### config.mk
export PLATFORM = ihp-sg13g2
export DESIGN_NAME = scalar_flag_cond_unit
export DESIGN_NICKNAME = d
export VERILOG_FILES = /design/src/rtl/scalar_flag_cond_unit.sv
export SDC_FILE = /design/constraint.sdc
export NUM_CORES = 1
export LEC_CHECK = 0
export CORE_AREA = 20 20 83 86
export CTS_CLUSTER_SIZE = 8
export DETAILED_ROUTE_END_ITERATION = 7
export DIE_AREA = 0 0 103 106
export DONT_BUFFER_PORTS = 1
export GPL_TIMING_DRIVEN = 0
export SYNTH_ARGS = -nofsm -noshare
export SYNTH_HDL_FRONTEND = slang
export SYNTH_SLANG_ARGS = --single-unit
### constraint.sdc
create_clock -name clk -period 2 [get_ports clk]
set_input_delay 0.4 -clock clk [delete_from_list [all_inputs] [get_ports clk]]
set_output_delay 0.4 -clock clk [all_outputs]
set_load 0.05 [all_outputs]
### src/rtl/scalar_flag_cond_unit.sv
// Scalar ALU flag register and branch-condition evaluator.
// Holds N/Z/C/V, resolves 4-bit condition codes for the branch stage over a
// valid/ready handshake, and tracks arithmetic overflow (sticky bit plus a
// saturating event counter).
module scalar_flag_cond_unit #(
  parameter int CNT_W  = 8,
  parameter bit FWD_EN = 1'b1
) (
  input  logic             clk,
  input  logic             rst,
  input  logic             alu_valid,
  input  logic [2:0]       alu_sel,
  input  logic             alu_n,
  input  logic             alu_z,
  input  logic             alu_c,
  input  logic             alu_v,
  input  logic             flag_we,
  input  logic             br_valid,
  input  logic [3:0]       br_cond,
  output logic             br_ready,
  output logic             res_valid,
  output logic             res_taken,
  input  logic             res_ready,
  input  logic             sticky_clr,
  output logic [3:0]       flags,
  output logic             sticky_v,
  output logic [CNT_W-1:0] ovf_count
);

  // WAIT is the one-cycle stall used when bypass is disabled and the
  // request collides with a flag write.
  typedef enum logic [1:0] {IDLE, WAIT, EVAL, HOLD} state_t;

  state_t           state_q, state_d;
  logic [3:0]       flags_q, flags_d, flags_eff;
  logic             sticky_q, sticky_d;
  logic [CNT_W-1:0] cnt_q, cnt_d;
  logic [3:0]       cond_q, cond_d;
  logic             tk_q, tk_d;
  logic             res_valid_q, res_valid_d;
  logic             res_taken_q, res_taken_d;
  logic             flag_upd, arith_op;

  // Condition code evaluation against a {N,Z,C,V} vector.
  function automatic logic cond_eval(input logic [3:0] cc, input logic [3:0] f);
    logic n, z, c, v;
    n = f[3];
    z = f[2];
    c = f[1];
    v = f[0];
    case (cc)
      4'd0:    cond_eval = z;
      4'd1:    cond_eval = !z;
      4'd2:    cond_eval = c;
      4'd3:    cond_eval = !c;
      4'd4:    cond_eval = n;
      4'd5:    cond_eval = !n;
      4'd6:    cond_eval = v;
      4'd7:    cond_eval = !v;
      4'd8:    cond_eval = c & !z;
      4'd9:    cond_eval = !c | z;
      4'd10:   cond_eval = (n == v);
      4'd11:   cond_eval = (n != v);
      4'd12:   cond_eval = !z & (n == v);
      4'd13:   cond_eval = z | (n != v);
      4'd14:   cond_eval = 1'b1;
      default: cond_eval = 1'b0;
    endcase
  endfunction

  assign flag_upd = alu_valid & flag_we;
  assign arith_op = (alu_sel[2:1] == 2'b01);

  // Flags as they will be after this edge; also the bypass source for branches.
  always_comb begin
    flags_eff = flags_q;
    if (flag_upd) begin
      flags_eff[3] = alu_n;
      flags_eff[2] = alu_z;
      if (arith_op) begin
        flags_eff[1] = alu_c;
        flags_eff[0] = alu_v;
      end
    end
    flags_d = flags_eff;
  end

  // Sticky overflow and saturating event counter; clear beats increment.
  always_comb begin
    sticky_d = sticky_q;
    cnt_d    = cnt_q;
    if (sticky_clr) begin
      sticky_d = 1'b0;
      cnt_d    = '0;
    end else if (flag_upd && arith_op && alu_v) begin
      sticky_d = 1'b1;
      if (cnt_q != {CNT_W{1'b1}}) cnt_d = cnt_q + CNT_W'(1);
    end
  end

  // Branch request FSM: the outcome is snapshotted from the flags seen at
  // acceptance (or right after the stall), so later flag writes cannot alter it.
  always_comb begin
    state_d     = state_q;
    cond_d      = cond_q;
    tk_d        = tk_q;
    res_valid_d = res_valid_q;
    res_taken_d = res_taken_q;
    case (state_q)
      IDLE: begin
        if (br_valid) begin
          if (FWD_EN || !flag_upd) begin
            tk_d    = cond_eval(br_cond, flags_eff);
            state_d = EVAL;
          end else begin
            cond_d  = br_cond;
            state_d = WAIT;
          end
        end
      end
      WAIT: begin
        tk_d    = cond_eval(cond_q, flags_q);
        state_d = EVAL;
      end
      EVAL: begin
        res_taken_d = tk_q;
        res_valid_d = 1'b1;
        state_d     = HOLD;
      end
      HOLD: begin
        if (res_ready) begin
          res_valid_d = 1'b0;
          state_d     = IDLE;
        end
      end
      default: state_d = IDLE;
    endcase
  end

  // State, flag and accounting registers.
  always_ff @(posedge clk or negedge rst) begin
    if (!rst) begin
      state_q     <= IDLE;
      flags_q     <= 4'b0000;
      sticky_q    <= 1'b0;
      cnt_q       <= '0;
      cond_q      <= 4'd0;
      tk_q        <= 1'b0;
      res_valid_q <= 1'b0;
      res_taken_q <= 1'b0;
    end else begin
      state_q     <= state_d;
      flags_q     <= flags_d;
      sticky_q    <= sticky_d;
      cnt_q       <= cnt_d;
      cond_q      <= cond_d;
      tk_q        <= tk_d;
      res_valid_q <= res_valid_d;
      res_taken_q <= res_taken_d;
    end
  end

  assign br_ready  = (state_q == IDLE);
  assign res_valid = res_valid_q;
  assign res_taken = res_taken_q;
  assign flags     = flags_q;
  assign sticky_v  = sticky_q;
  assign ovf_count = cnt_q;

endmodule

### ihp-sg13g2_excerpts/config.mk
# Excerpt of ihp-sg13g2/config.mk
# A value set with ?= is a default, which the design's own settings replace.
export DONT_USE_CELLS += \
sg13g2_lgcp_1 \
sg13g2_sighold \
sg13g2_slgcp_1 \
sg13g2_dfrbp_2
export IO_PLACER_V ?= Metal2
export IO_PLACER_H ?= Metal3
export CORE_MARGIN ?= 17.5
export PLACE_DENSITY ?= 0.65
export MIN_ROUTING_LAYER    ?= Metal2
export MAX_ROUTING_LAYER    ?= Metal5
### ihp-sg13g2_excerpts/tech.lef
# Excerpt of ihp-sg13g2/lef/sg13g2_tech.lef
LAYER Metal1
  TYPE ROUTING ;
  DIRECTION HORIZONTAL ;
  PITCH 0.42 ;
  WIDTH 0.16 ;
END Metal1
LAYER Metal2
  TYPE ROUTING ;
  DIRECTION VERTICAL ;
  PITCH 0.48 ;
  WIDTH 0.20 ;
END Metal2
LAYER Metal3
  TYPE ROUTING ;
  DIRECTION HORIZONTAL ;
  PITCH 0.42 ;
  WIDTH 0.20 ;
END Metal3
LAYER Metal4
  TYPE ROUTING ;
  DIRECTION VERTICAL ;
  PITCH 0.48 ;
  WIDTH 0.20 ;
END Metal4
LAYER Metal5
  TYPE ROUTING ;
  DIRECTION HORIZONTAL ;
  PITCH 0.42 ;
  WIDTH 0.20 ;
END Metal5
# Excerpt of ihp-sg13g2/lef/sg13g2_stdcell.lef
SITE CoreSite
  CLASS CORE ;
  SIZE 0.48 BY 3.78 ;
END CoreSite
### ihp-sg13g2_excerpts/setRC.tcl
# Excerpt of ihp-sg13g2/setRC.tcl
# kohm/um and pF/um, for estimates until the routed wires are extracted.
set_layer_rc -layer Metal2 -resistance 2.53519E-03 -capacitance 1.69121E-04
set_layer_rc -layer Metal3 -resistance 1.54329E-03 -capacitance 1.82832E-04
set_layer_rc -layer Metal4 -resistance 6.31424E-04 -capacitance 1.66454E-04
set_layer_rc -layer Metal5 -resistance 6.84051E-04 -capacitance 8.57431E-05
set_wire_rc -signal -resistance 2.07259E-03 -capacitance 1.73072E-04
set_wire_rc -clock -resistance 2.48603E-03 -capacitance 1.44812E-04
### ihp-sg13g2_excerpts/cells.lib
/* An excerpt, not the whole library; the values are those that the flow read. It holds, for a
   selection of cell families, the type with the most total area after synthesis (run 1). It also
   covers part of the worst setup path after synthesis (run 1). Some of that path's arcs have their
   delay table, with only the index points near the path's slews and loads. Of an arc's conditions,
   only those that set its delay on the path are kept. The other tables are samples, cut to their
   first index points. Everything else is left out. */
/* ihp-sg13g2/lib/sg13g2_stdcell_typ_1p20V_25C.lib */
library (sg13g2_stdcell_typ_1p20V_25C) {
  delay_model : table_lookup;
  capacitive_load_unit (1,pf);
  leakage_power_unit : "1pW";
  time_unit : "1ns";
  voltage_unit : "1V";
  nom_temperature : 25;
  nom_voltage : 1.2;
  operating_conditions (sg13g2_stdcell_typ_1p20V_25C) {
    process : 1;
    temperature : 25;
    voltage : 1.2;
  }
  power_lut_template (POWER_7x7ds1) {
    variable_1 : input_transition_time;
    variable_2 : total_output_net_capacitance;
  }
  lu_table_template (TIMING_DELAY_7x7ds1) {
    variable_1 : input_net_transition;
    variable_2 : total_output_net_capacitance;
  }
  power_lut_template (passive_POWER_7x1ds1) {
    variable_1 : input_transition_time;
  }
  cell (sg13g2_a21oi_1) {
    area : 9.072;
    pin (Y) {
      direction : "output";
      function : "!((A1*A2)+B1)";
      timing () {
        related_pin : "B1";
        timing_sense : negative_unate;
        timing_type : combinational;
        when : "(A1 * !A2)";
        cell_rise (TIMING_DELAY_7x7ds1) {
          index_1 ("0.174, 0.3294");
          index_2 ("0.001, 0.0234");
          values ( \
            "0.0880628, 0.246723", \
            "0.110441, 0.306734" \
          );
        }
      }
    }
    pin (A1) {
      direction : "input";
      capacitance : 0.00301392;
    }
    pin (A2) {
      direction : "input";
      capacitance : 0.00304949;
    }
    pin (B1) {
      direction : "input";
      capacitance : 0.00287829;
    }
  }
  cell (sg13g2_and2_2) {
    area : 10.8864;
    pin (X) {
      direction : "output";
      function : "(A*B)";
      timing () {
        related_pin : "B";
        timing_sense : positive_unate;
        timing_type : combinational;
        cell_rise (TIMING_DELAY_7x7ds1) {
          index_1 ("0.0186, 0.0966, 0.174");
          index_2 ("0.001, 0.0468");
          values ( \
            "0.0863817, 0.164218", \
            "0.119986, 0.198528", \
            "0.144608, 0.224905" \
          );
        }
      }
    }
    pin (A) {
      direction : "input";
      capacitance : 0.00253864;
    }
    pin (B) {
      direction : "input";
      capacitance : 0.00255322;
    }
  }
  cell (sg13g2_dfrbpq_1) {
    area : 48.9888;
    cell_leakage_power : 510.516;
    pin (Q) {
      direction : "output";
      function : "IQ";
    }
    pin (CLK) {
      direction : "input";
      capacitance : 0.00276968;
      internal_power () {
        rise_power (passive_POWER_7x1ds1) {
          index_1 ("0.0186, 0.0966, 0.174");
          values ( \
            "0.0110468, 0.0106605, 0.0106869" \
          );
        }
      }
    }
    pin (D) {
      direction : "input";
      capacitance : 0.00141962;
    }
    pin (RESET_B) {
      direction : "input";
      capacitance : 0.00508666;
    }
    ff (IQ,IQN) {
      clear : "RESET_B'";
      clocked_on : "CLK";
      next_state : "D";
    }
  }
  cell (sg13g2_nand4_1) {
    area : 10.8864;
    pin (Y) {
      direction : "output";
      function : "!(A*B*C*D)";
      timing () {
        related_pin : "D";
        timing_sense : negative_unate;
        timing_type : combinational;
        cell_fall (TIMING_DELAY_7x7ds1) {
          index_1 ("0.0186, 0.0966, 0.174");
          index_2 ("0.001, 0.0234");
          values ( \
            "0.0829563, 0.26089", \
            "0.108794, 0.289985", \
            "0.1265, 0.313436" \
          );
        }
      }
    }
    pin (A) {
      direction : "input";
      capacitance : 0.00287103;
    }
    pin (B) {
      direction : "input";
      capacitance : 0.00301034;
    }
    pin (C) {
      direction : "input";
      capacitance : 0.00302907;
    }
    pin (D) {
      direction : "input";
      capacitance : 0.00299934;
    }
  }
  cell (sg13g2_nor2_1) {
    area : 7.2576;
    cell_leakage_power : 82.9235;
    pin (Y) {
      direction : "output";
      function : "!(A+B)";
      timing () {
        related_pin : "B";
        timing_sense : negative_unate;
        timing_type : combinational;
        cell_rise (TIMING_DELAY_7x7ds1) {
          index_1 ("0.0186, 0.0966, 0.174");
          index_2 ("0.001, 0.0234");
          values ( \
            "0.0354437, 0.167884", \
            "0.0583183, 0.203188", \
            "0.0706742, 0.236449" \
          );
        }
      }
      internal_power () {
        related_pin : "B";
        rise_power (POWER_7x7ds1) {
          index_1 ("0.0186, 0.0966");
          index_2 ("0.001, 0.0234");
          values ( \
            "0.00214703, 0.00254861", \
            "0.00206685, 0.00230515" \
          );
        }
      }
    }
    pin (A) {
      direction : "input";
      capacitance : 0.00304068;
    }
    pin (B) {
      direction : "input";
      capacitance : 0.00291906;
    }
  }
  cell (sg13g2_xnor2_1) {
    area : 14.5152;
    cell_leakage_power : 194.767;
    pin (Y) {
      direction : "output";
      function : "!(A^B)";
    }
    pin (A) {
      direction : "input";
      capacitance : 0.00562179;
    }
    pin (B) {
      direction : "input";
      capacitance : 0.00508831;
    }
  }
  cell (sg13g2_xor2_1) {
    area : 14.5152;
    pin (X) {
      direction : "output";
      function : "(A^B)";
      timing () {
        related_pin : "B";
        timing_sense : positive_unate;
        timing_type : combinational;
        when : "!A";
        cell_fall (TIMING_DELAY_7x7ds1) {
          index_1 ("0.0186, 0.0966, 0.174");
          index_2 ("0.001, 0.0234, 0.039");
          values ( \
            "0.0809645, 0.141876, 0.177067", \
            "0.112178, 0.174534, 0.210026", \
            "0.133433, 0.197358, 0.233275" \
          );
        }
      }
    }
    pin (A) {
      direction : "input";
      capacitance : 0.00574527;
    }
    pin (B) {
      direction : "input";
      capacitance : 0.00513561;
    }
  }
}
After elaboration in Yosys (flattened, before gate mapping)
Index checks and enable logic that the tools add are counted.
{ "word_totals": {"ff_bits": 18, "latch_bits": 0, "mem_bits_rw": 0, "mem_bits_ro": 0, "inputBits": 18, "output_inout_bits": 16, "wordCells": 67, "n_memories": 0} }
{ "op_classes": {"addsub": 1, "mul": 0, "div": 0, "order_cmp": 0, "eq_ne": 23, "shift": 0, "muxes": 15, "n_bitwise": 5, "reduce_logical": 16} }
{ "op_table": {"columns": ["op", "n"], "rows": [
  ["$eq A4 B4 Y1 const B", 7],
  ["$mux W8", 3],
  ["$eq A4 B3 Y1 const B", 4],
  ["$pmux W1 S15", 1],
  ["$add A8 B1 Y8 const B", 1],
  ["$eq A4 B2 Y1 const B", 2],
  ["$ne A8 B8 Y1 const B", 1],
  ["$pmux W2 S4", 1],
  ["$reduce_and A2 Y1", 4],
  ["$reduce_bool A2 Y1", 4],
  ["$mux W2", 3],
  ["$eq A2 B1 Y1 const B", 2],
  ["$eq A2 B2 Y1 const B", 2],
  ["$eq A4 B1 Y1 const B", 1],
  ["$logic_not A1 Y1", 4],
  ["$logic_not A4 Y1", 1],
  ["$mux W1", 4],
  ["$mux W4", 1],
  ["$ne A2 B2 Y1 const B", 2],
  ["$pmux W1 S2", 2],
  ["$and A1 B1 Y1", 3],
  ["$logic_and A1 B1 Y1", 2],
  ["$logic_not A2 Y1", 1],
  ["$or A1 B1 Y1", 2],
  ["other kinds (2)", 2]
]} }

Depth between registers and ports, before layout
Gate-level depths: netlist (run 1).
{ "logic_depth": {"word_depth": 8, "mapped_depth": 8, "depth_no_buf": 8} }

Worst setup path before layout (run 1)
OpenSTA, ideal clock, no wires.
{ "synth_timing": {"path_kind": "input to register", "startpoint": "input port flag_we", "endpoint": "register cnt_q[5], in the netlist ovf_count[5]", "arrival_ns": 1.411, "required_ns": 1.878, "slack_ns": 0.467, "stages": 7, "path_cell_list": "and2_2 > nand4_1 > a21oi_1 > nor2b_1 > nand3_1 > xor2_1 > nor2_1"} }
{ "synth_via": {"elab_chain_len": 5} }
{ "synth_rtl": {"columns": ["item", "line", "rtl"], "rows": [
  ["start, declared", "17", "input logic flag_we,"],
  ["$and A1 B1 Y1", "71", "assign flag_upd = alu_valid & flag_we;"],
  ["$logic_and A1 B1 Y1 (2 in series)", "95", "end else if (flag_upd && arith_op && alu_v) begin"],
  ["$reduce_bool A2 Y1 (no source line)", null, null],
  ["$reduce_and A2 Y1 (no source line)", null, null],
  ["end signal, assigned", "155", "cnt_q <= cnt_d;"],
  ["end, declared", "37", "logic [CNT_W-1:0] cnt_q, cnt_d;"]
]} }
Every way passes these cells.
A chain may end at the register's enable or synchronous reset.

Worst setup path after layout (run 1)
Same ends and word-level chain as after synthesis.

Use of the excerpt's cells after synthesis (run 1)
{ "synth_cells_by_type": {"columns": ["cell_type", "n", "total_area_um2"], "rows": [
  ["dfrbpq_1", 18, 881.8],
  ["nor2_1", 16, 116.1],
  ["xnor2_1", 4, 58.1],
  ["xor2_1", 4, 58.1],
  ["a21oi_1", 5, 45.4],
  ["nand4_1", 3, 32.7],
  ["and2_2", 1, 10.9],
  ["types not in the excerpt (18)", 47, 495.3],
  ["all cells", 98, 1698.3]
]} }

Slew, load and delay along the worst setup path after synthesis (run 1)
OpenSTA, ideal clock, no wires.
{ "synth_path_start": {"path_kind": "input to register", "input_arrival_ns": 0.4000} }
{ "synth_arcs": {"columns": ["cell_type", "arc", "edges", "input_transition_ns", "load_pF", "cell_delay_ns", "out_arrival_ns"], "rows": [
  ["and2_2", "B->X", "rise->rise", 0.0000, 0.0133, 0.0992, 0.4992],
  ["nand4_1", "D->Y", "rise->fall", 0.0451, 0.0197, 0.2416, 0.7408],
  ["a21oi_1", "B1->Y", "fall->rise", 0.2460, 0.0136, 0.1975, 0.9383],
  ["nor2b_1", "B_N->Y", "rise->rise", 0.1698, 0.0113, 0.1864, 1.1247],
  ["nand3_1", "C->Y", "rise->fall", 0.1226, 0.0050, 0.1147, 1.2394],
  ["xor2_1", "B->X", "fall->fall", 0.1059, 0.0028, 0.1199, 1.3592],
  ["nor2_1", "B->Y", "fall->rise", 0.0651, 0.0014, 0.0516, 1.4109]
]} }
{ "synth_capture": {"arrival_ns": 1.4109, "required_ns": 1.8777, "slack_ns": 0.4668} }

==> impl_results.md, run 1 <==
- Status: finished, final reports clean
- Syn Nets: 116
- Buffers on Ports: 0
- Post-synthesis cell area: about 0.0017 mm^2
- Antenna violations before repair: 0
- Final HPWL DP: about 2.4 mm
- Metal4 GRT Util: 0
- Top cells by area, synth: dfrbpq_1, nor2_1, xnor2_1
- DRT Wirelength: roughly 3.1 mm
- Critical path class: primary input to register
- CP cell instances: and2_2, nand4_1, a21oi_1, nor2b_1, nand3_1, xor2_1, nor2_1
- H-Tree Depth: 2
- Max Freq: 634 MHz
- PostCTS Resize Cnt: 0
- PwrDens: approximately 500 mW/mm^2
- Arrival time worst endpoint: approximately 1.7 ns
- CP max stage delay: approximately 0.33 ns
- Ports: 34
- Flop2flop setup slack: 0.59 ns
- Number of hold buffers added after cts: 0
- Setup TNS: 0 ns
- Sequential cell area fraction in the yosys report: 0.519
- Slew @ Worst Pin: ~0.47 ns
- Largest net degree at the start of global routing: 19
- Slew headroom: 0.814
- Layout Area Growth over Synthesis: 3.74%
- Vias: 653
- Max Slew Vio Count: 0
- Die area: roughly 0.011 mm^2
- Cells after synthesis: between 90 and 100
- Unrepaired setup endpoints after global routing: no
- Final period utilization: 0.789
- DR WL/cell: roughly 29 um
- Static Leak: about 130 nW
- Metal2 usage: 0.111
- Clk pin slew, worst setup/hold paths: ~0.05 ns
- Fillers: 229
- Largest area contributor in the netlist: dfrbpq_1
- Reg2Reg Depth: 7
- Critical Path RT: 2.07 ns
- Fin Hold WS: 0.307 ns
- Initial core utilization: 0.450
- Gr ovfl total: 0
- Tap Count: 0
- Crit path capture type: register
- Maximum VDD drop: around 1.7 mV
- Vias in the first global route: 708
- # setup viols final: 0
- Global-route wire length before repair: slightly below 5 mm
- Root Driver: buf_2
- Yosys top cell area share: 0.519
- DR iter-0 viols: slightly above 40
- Cts bufs inserted: 5
- Number of remaining DRC errors: 0
- Post-synthesis register bit count: 18
- Yosys cell types: 25
- Layout Nets: 124
- Max_cap viols: 0
- Worst Hold Class: primary input to async pin
- Row count: 16
- Commonest non-fill, non-tap cell in the layout: dfrbpq_1
- Share of post-route cells with drive strength above 1: 0.0943
- Routability cong.: between 0.5 and 0.6
- Yosys warnings: 1
- Post-CTS setup buffers: 0
- Die Y-Extent: 106 um
- Count of final hold-check violations: 0
- # diodes: 0
- Worst-skew pair later-pin latency: around 0.19 ns
- Detail Route Antenna Nets: 0
- CTS tree: done
- Most frequent cells in the layout: dfrbpq_1, nor2_1, inv_1, nand3_1, nor2b_1
- GR Layer Usage Metal3: 0.0678
- Clock Tree Buf Depth: 2
- Die width: 103 um
- Skew final: 0.00332 ns
- Mean Syn Cell Area: 17.3 um^2
- Clk sinks: 18
- Tmin final: 1.58 ns
- Core Area: about 0.0038 mm^2
- Via-to-Cell Ratio: between 6 and 7
- Gr usage total: 0.0431
- Critical Path Fanout Max: 6
- First-pass DRT Iterations: 4
- Slowest stage cell on the critical path: nand4_1
- Max-fanout violation count: 0
- Layer with the highest usage: Metal2
- Kind of start point of the critical path: primary input
[cells by family (layout without fill, tap and decap cells)]
| kind of cell | Yosys count | after routing | share of synthesized area |
|---|---|---|---|
| AO/OA/AOI/OAI | 11 | 11 | 0.0705 |
| XOR/XNOR | 8 | 8 | 0.0684 |
| buffers and inverters | 6 | 14 | 0.0203 |
| flip-flops | 18 | 18 | 0.519 |
| multiplexers | 5 | 5 | 0.0673 |
| AND/OR/NAND/NOR | 50 | 50 | 0.254 |
[metrics by stage]
step	setup WS [ns]	util	instances	total power [mW]	instance area, um^2
final	0.422	0.467	106	0.905	1760
after floorplan	0.467	-	98	0.759	1700
after global placement	0.284	0.450	98	0.783	1700
after CTS	0.418	0.467	106	0.916	1760
after detailed placement	0.230	0.452	99	0.786	1710
after global routing	0.294	0.467	106	0.947	1760
[flip-flops by register name, indices dropped and copies added (netlist names)]
signal,cells
sticky_v,1
state_q,2
flags,4
tk_q,1
ovf_count,8
res_taken,1
res_valid,1
[power by group]
part	switching (mW)	internal, mW
logic	0.0551	0.0616
clock network	0.0773	0.0526
registers	0.0918	0.566
[cells in the mapped netlist]
| cell type | n |
|---|---|
| a21o_1 | 1 |
| a21oi_1 | 5 |
| a21oi_2 | 1 |
| a221oi_1 | 2 |
| and2_1 | 4 |
| and2_2 | 1 |
| and3_1 | 2 |
| buf_1 | 1 |
| dfrbpq_1 | 18 |
| inv_1 | 5 |
| mux2_1 | 2 |
| mux2_2 | 2 |
| mux4_1 | 1 |
| nand2_1 | 5 |
| nand2_2 | 1 |
| nand2b_1 | 1 |
| nand3_1 | 6 |
| nand4_1 | 3 |
| nor2_1 | 16 |
| nor2b_1 | 6 |
| nor3_1 | 4 |
| o21ai_1 | 2 |
| or2_1 | 1 |
| xnor2_1 | 4 |
| xor2_1 | 4 |
[final timing paths]
path,from,to
worst min-delay path,rst,flags[1]
max in group asynchronous,rst,ovf_count[2]
worst max register to register,flags[3],tk_q
worst min register to register,tk_q,tk_q
min in group clk,tk_q,tk_q
worst max-delay path,flag_we,ovf_count[5]
[layer usage]
metal	wire, um	part of all wire	up-vias
Metal1	-	-	361
Metal4	9	0.0029	0
Metal3	1320	0.43	2
Metal5	0	0	-
Metal2	1720	0.56	290
[critical path: cells and delay by family]
family	cells	cell delay, ns
xor+xnor	1	0.13
simple gates	5	0.87
compound gates	1	0.25
[area by class of cell]
type	instances	area, um^2	area share
buffer	1	7.26	0.00412
clock inverter	2	10.9	0.00618
inverter	5	27.2	0.0154
sequential	18	882	0.501
clock buffer	5	45.4	0.0257
timing repair buffer	1	7.26	0.00412
multi-input combinational	74	782	0.444
Power figures use the tool's default switching activity.
==> run 2, diff against run 1 <==
==> constraint.sdc (replaced) <==
create_clock -name clk -period 1.42 [get_ports clk]
set_input_delay 0.284 -clock clk [delete_from_list [all_inputs] [get_ports clk]]
set_output_delay 0.284 -clock clk [all_outputs]
set_load 0.05 [all_outputs]
==> run 2 against run 1 <==
Sequential power grew 41%. Critical path depth is the same. Sequential share of layout area shrank 0.81 points. Critical path type is now register to register. Critical endpoint unchanged.
==> impl_results.md, run 2 (synthesis results as in run 1) <==
- Slew headroom: 0.814
- Vias in the first global route: ~720
- Status: finished, final reports clean
- Layout Area Growth over Synthesis: 6.30%
- Maximum VDD drop: around 2.3 mV
- Die area: approximately 0.011 mm^2
- Worst-skew pair later-pin latency: between 0.15 and 0.2 ns
- Vias: 664
- CP cell instances: nand3_1, nor2_1, a21oi_1, nor2b_1, nand3_1, xor2_1, nor2_1
- Core Area: 0.00377 mm^2
- DR WL/cell: roughly 28 um
- Ports: 34
- Layout Nets: 128
- Share of post-route cells with drive strength above 1: 0.136
- DRT Wirelength: roughly 3 mm
- Global-route wire length before repair: 4.80 mm
- Worst Hold Class: primary input to async pin
- Via-to-Cell Ratio: between 6 and 7
- Die width: between 100 and 150 um
- Critical path class: register to register
- Final instance area: 0.00181 mm^2
- Gr usage total: 0.0430
- Placed cell area: about 0.0017 mm^2
- Initial core utilization: 0.450
- Number of remaining DRC errors: 0
- Critical Path Fanout Max: 4
- Tap Count: 0
- Number of flip-flops in the largest register: 8
- Row count: 16
- Largest net degree at the start of global routing: 19
- Post-Layout Cell Count: 110
- Worst path buffer plus inverter count: 0
- Kind of start point of the critical path: register
- Clk pin slew, worst setup/hold paths: about 0.06 ns
- Worst setup margin: about 0.11 ns
- Antenna violations before repair: 0
- Unrepaired setup endpoints after global routing: no
- Number of hold buffers added after cts: 0
- Most frequent cells in the layout: nor2_1, dfrbpq_1, inv_1, nand3_1, nor2b_1
- Slowest stage cell on the critical path: dfrbpq_1
- Final Core Density: 0.478
- Setup WS pre-CTS: -0.234 ns
- CTS tree: done
- Buffers on Ports: 0
- # diodes: 0
- Clk sinks: 18
- Slew @ Worst Pin: 0.467 ns
- Clock Tree Buf Depth: 2
- Gr ovfl total: 0
- Die Y-Extent: ~110 um
- CP delay by family, top: simple AND/OR/NAND/NOR gates
- Routability cong.: around 0.53
- Cts bufs inserted: 5
- Max-fanout violation count: 0
- Root Driver: buf_2
- Skew final: 0.00443 ns
- Count of final hold-check violations: 0
- DR iter-0 viols: 36
- Commonest non-fill, non-tap cell in the layout: nor2_1
- Inst Count DP: roughly 100
- Final period utilization: 0.922
- Static Leak: 129 nW
- Tmin final: between 1 and 1.5 ns
- Max Slew Vio Count: 0
- Final Power: 1.28 mW
- # setup viols final: 0
- Arrival time worst endpoint: 1.38 ns
- First-pass DRT Iterations: 4
- Max Freq: ~760 MHz
- CP max stage delay: about 0.32 ns
- Detail Route Antenna Nets: 0
- Crit path capture type: register
- Critical Path RT: between 1 and 1.5 ns
- PwrDens: between 700 and 800 mW/mm^2
- Final HPWL DP: roughly 2.4 mm
- H-Tree Depth: 2
- Max_cap viols: 0
## run 2: cell count changes in the layout (fill, tap and decap cells not counted)
cell and change:
dfrbpq_2 +4, dfrbpq_1 -4, buf_4 +1, buf_1 +3
## run 2: power breakdown
part | internal (mW) | switching (mW) | total [mW]
registers | 0.800 | 0.129 | 0.929
logic | 0.0886 | 0.0784 | 0.167
clock network | 0.0741 | 0.110 | 0.184
total | 0.963 | 0.317 | 1.28
## run 2: layout make-up
class,count,area (um^2)
clock buffer,5,45.4
timing repair buffer,5,43.5
sequential,18,889
clock inverter,2,10.9
fill,226,1970
multi-input combinational,74,782
buffer,1,7.26
inverter,5,27.2
## run 2: worst paths after layout
path                         startpoint            to  slack, ns  depth (start not counted)
hold / removal                      rst      flags[1]       0.19                          0
max in group asynchronous           rst  ovf_count[2]       1.20                          0
hold reg to reg                    tk_q          tk_q       0.32                          2
setup / recovery           ovf_count[2]  ovf_count[5]       0.11                          7
setup reg to reg           ovf_count[2]  ovf_count[5]       0.11                          7
min in group clk               br_valid    state_q[1]       0.21                          2
## run 2: timing repair
item | in CTS | in global routing
endpoints found under the setup margin | 3 | 2
pin swaps | 1 | 1
setup buffers | 3 | 1
gates resized for setup | 1 | 3
## run 2: through the flow
| stage | setup TNS, ns | hold WS, ns |
|---|---|---|
| after floorplan | 0 | 0.286 |
| after global placement | -0.536 | 0.308 |
| after detailed placement | -0.697 | 0.308 |
| after CTS | 0 | 0.186 |
| after global routing | 0 | 0.163 |
| final | 0 | 0.191 |
## run 2: routing by layer
metal	routed length (um)	vias to the layer above	global-route usage	part of all wire
Metal5	0	-	0	0
Metal4	28	0	0	0.0091
Metal3	1310	6	0.0681	0.43
Metal2	1730	288	0.110	0.56
Metal1	-	370	-	-
==> run 3, diff against run 2 <==
--- a/config.mk
+++ b/config.mk
@@ -5,10 +5,10 @@
 export SDC_FILE = /design/constraint.sdc
 export NUM_CORES = 1
 export LEC_CHECK = 0
-export CORE_AREA = 20 20 83 86
+export CORE_AREA = 25 25 88 91
 export CTS_CLUSTER_SIZE = 8
 export DETAILED_ROUTE_END_ITERATION = 7
-export DIE_AREA = 0 0 103 106
+export DIE_AREA = 0 0 113 116
 export DONT_BUFFER_PORTS = 1
 export GPL_TIMING_DRIVEN = 0
 export SYNTH_ARGS = -nofsm -noshare
==> constraint.sdc (replaced) <==
create_clock -name clk -period 1.42 [get_ports clk]
set_input_delay 0 -clock clk [delete_from_list [all_inputs] [get_ports clk]]
set_output_delay 0 -clock clk [all_outputs]
set_load 0.05 [all_outputs]
==> run 3 against run 2 <==
Critical path depth is the same. Clock power about the same. Worst hold slack got worse by 0.17 ns. First-iteration DRC count grew 44%. Clock skew fell by 0.00094 ns. Sequential power is essentially flat. Combinational power increased by 22%. Non-clock buffer count rose by 6. Flip-flop and latch count unchanged. Final area up 6.6%. Die area is 20% higher. Critical path type unchanged. Largest cell class unchanged. Largest power group unchanged.
==> impl_results.md, run 3 (synthesis results as in run 1) <==
- Fillers: roughly 240
- Initial core utilization: 0.424
- Number of flip-flops in the largest register: 8
- Final HPWL DP: about 2.7 mm
- Tmin final: approximately 1.3 ns
- Layer with the highest usage: Metal2
- Metal2 usage: 0.105
- Largest net degree at the start of global routing: 19
- Vias in the first global route: ~740
- H-Tree Depth: 2
- Cts bufs inserted: 5
- Worst path buffer plus inverter count: 0
- Clock Tree Buf Depth: 2
- Slew @ Worst Pin: between 0.4 and 0.5 ns
- Number of remaining DRC errors: 0
- Via-to-Cell Ratio: 6.20
- CP delay by family, top: compound AO/OA/AOI/OAI gates
- Skew final: between 0.003 and 0.004 ns
- Kind of start point of the critical path: register
- Gr ovfl total: 0
- Most frequent cells in the layout: nor2_1, dfrbpq_1, dfrbpq_2, dlygate4sd3_1, inv_1
- CTS tree: done
- DR WL/cell: 29.6 um
- DR iter-0 viols: 52
- Max_cap viols: 0
- Critical Path RT: 1.48 ns
- Placed cell area: 0.00171 mm^2
- Flop2flop setup slack: between 0.09 and 0.1 ns
- Ports: 34
- GR Layer Usage Metal3: 0.0532
- Antenna violations before repair: 0
- Routability cong.: 0.517
- Final period utilization: 0.936
- Die area: between 0.01 and 0.015 mm^2
- Die width: between 100 and 150 um
- Static Leak: 138 nW
- Final instance area: 0.00193 mm^2
- Crit path capture type: register
- Root Driver: buf_2
- Final Core Density: 0.480
- Share of post-route cells with drive strength above 1: 0.164
- CP cell instances: mux2_2, xnor2_1, xnor2_1, a21oi_2, a221oi_1, nand3_1, a221oi_1
- PwrDens: just under 700 mW/mm^2
- Unrepaired setup endpoints after global routing: no
- # diodes: 0
- Max-fanout violation count: 0
- Detail Route Antenna Nets: 0
- Core Area: ~0.004 mm^2
- Maximum VDD drop: 2.49 mV
- Gr usage total: 0.0387
- Slew headroom: 0.805
- Post-CTS setup buffers: 0
- Clk pin slew, worst setup/hold paths: 0.05 ns
- # setup viols final: 0
- Vias: 719
- Die Y-Extent: 116 um
- CP max stage delay: between 0.2 and 0.3 ns
- DRT Wirelength: 3.43 mm
- Layout Area Growth over Synthesis: 13.4%
- Max Slew Vio Count: 0
- Status: finished, final reports clean
- Count of final hold-check violations: 0
- Worst Hold Class: primary input to register
- Buffers on Ports: 0
- Critical path class: register to register
- Critical Path Fanout Max: 5
- Slowest stage cell on the critical path: dfrbpq_2
- First-pass DRT Iterations: 4
- Max Freq: between 700 and 800 MHz
- Tap Count: 0
- Arrival time worst endpoint: approximately 1.4 ns
- Final Power: around 1.3 mW
- Commonest non-fill, non-tap cell in the layout: nor2_1
- Metal4 GRT Util: 0.00141
- Global-route wire length before repair: between 5 and 6 mm
- Layout Nets: between 100 and 150
- Clk sinks: 18
- Worst-skew pair later-pin latency: between 0.15 and 0.2 ns
- Row count: 17
run 3: final timing paths:
| path | startpoint | endpoint | cells after the start |
|---|---|---|---|
| max in group asynchronous | rst | flags[2] | 3 |
| min in group asynchronous | rst | tk_q | 1 |
| worst max-delay path | flags[3] | tk_q | 7 |
| worst min register to register | tk_q | res_taken | 1 |
| worst min-delay path | br_valid | tk_q | 4 |
| worst max register to register | flags[3] | tk_q | 7 |
run 3: final cells by class:
class                           instances  area (um^2)  area share
Buffer                                  1         7.26     0.00377
Clock inverter                          2         10.9     0.00566
Inverter                                5         27.2      0.0141
Sequential cell                        18          896       0.466
Clock buffer                            5         45.4      0.0236
Timing Repair Buffer                   11          152      0.0792
Multi-Input combinational cell         74          786       0.408
run 3: layer usage:
| layer | up-vias | wire, um |
|---|---|---|
| Metal1 | 384 | - |
| Metal3 | 20 | 1400 |
| Metal2 | 315 | 1930 |
| Metal5 | - | 0 |
| Metal4 | 0 | 100 |
run 3: worst min-delay path, stage by stage:
cell,delay [ns]
nor2_1,0.05
nor2_1,0.03
nor2_1,0.06
a221oi_1,0.04
run 3: timing repair:
action	in CTS	in global routing
resized for setup	1	8
hold buffers	8	0
hold endpoints to repair	26	0
pin swaps	0	1
endpoints found under the setup margin	1	3
run 3: power by group:
part / internal, mW / switching (mW)
clock: 0.0741 / 0.113
sequential: 0.800 / 0.131
combinational: 0.111 / 0.0920
total: 0.985 / 0.336
run 3: per-stage QoR:
stage,setup slack [ns],hold WS [ns],std cells,setup TNS (ns)
3_5_place_dp,-0.00790,0.109,99,-0.00790
5_1_grt,0.00692,0.0116,116,0
2_1_floorplan,0.136,0.0970,98,0
3_3_place_gp,0.0484,0.111,98,0
4_1_cts,0.0439,0.00956,114,0
6_report,0.0912,0.0168,116,0
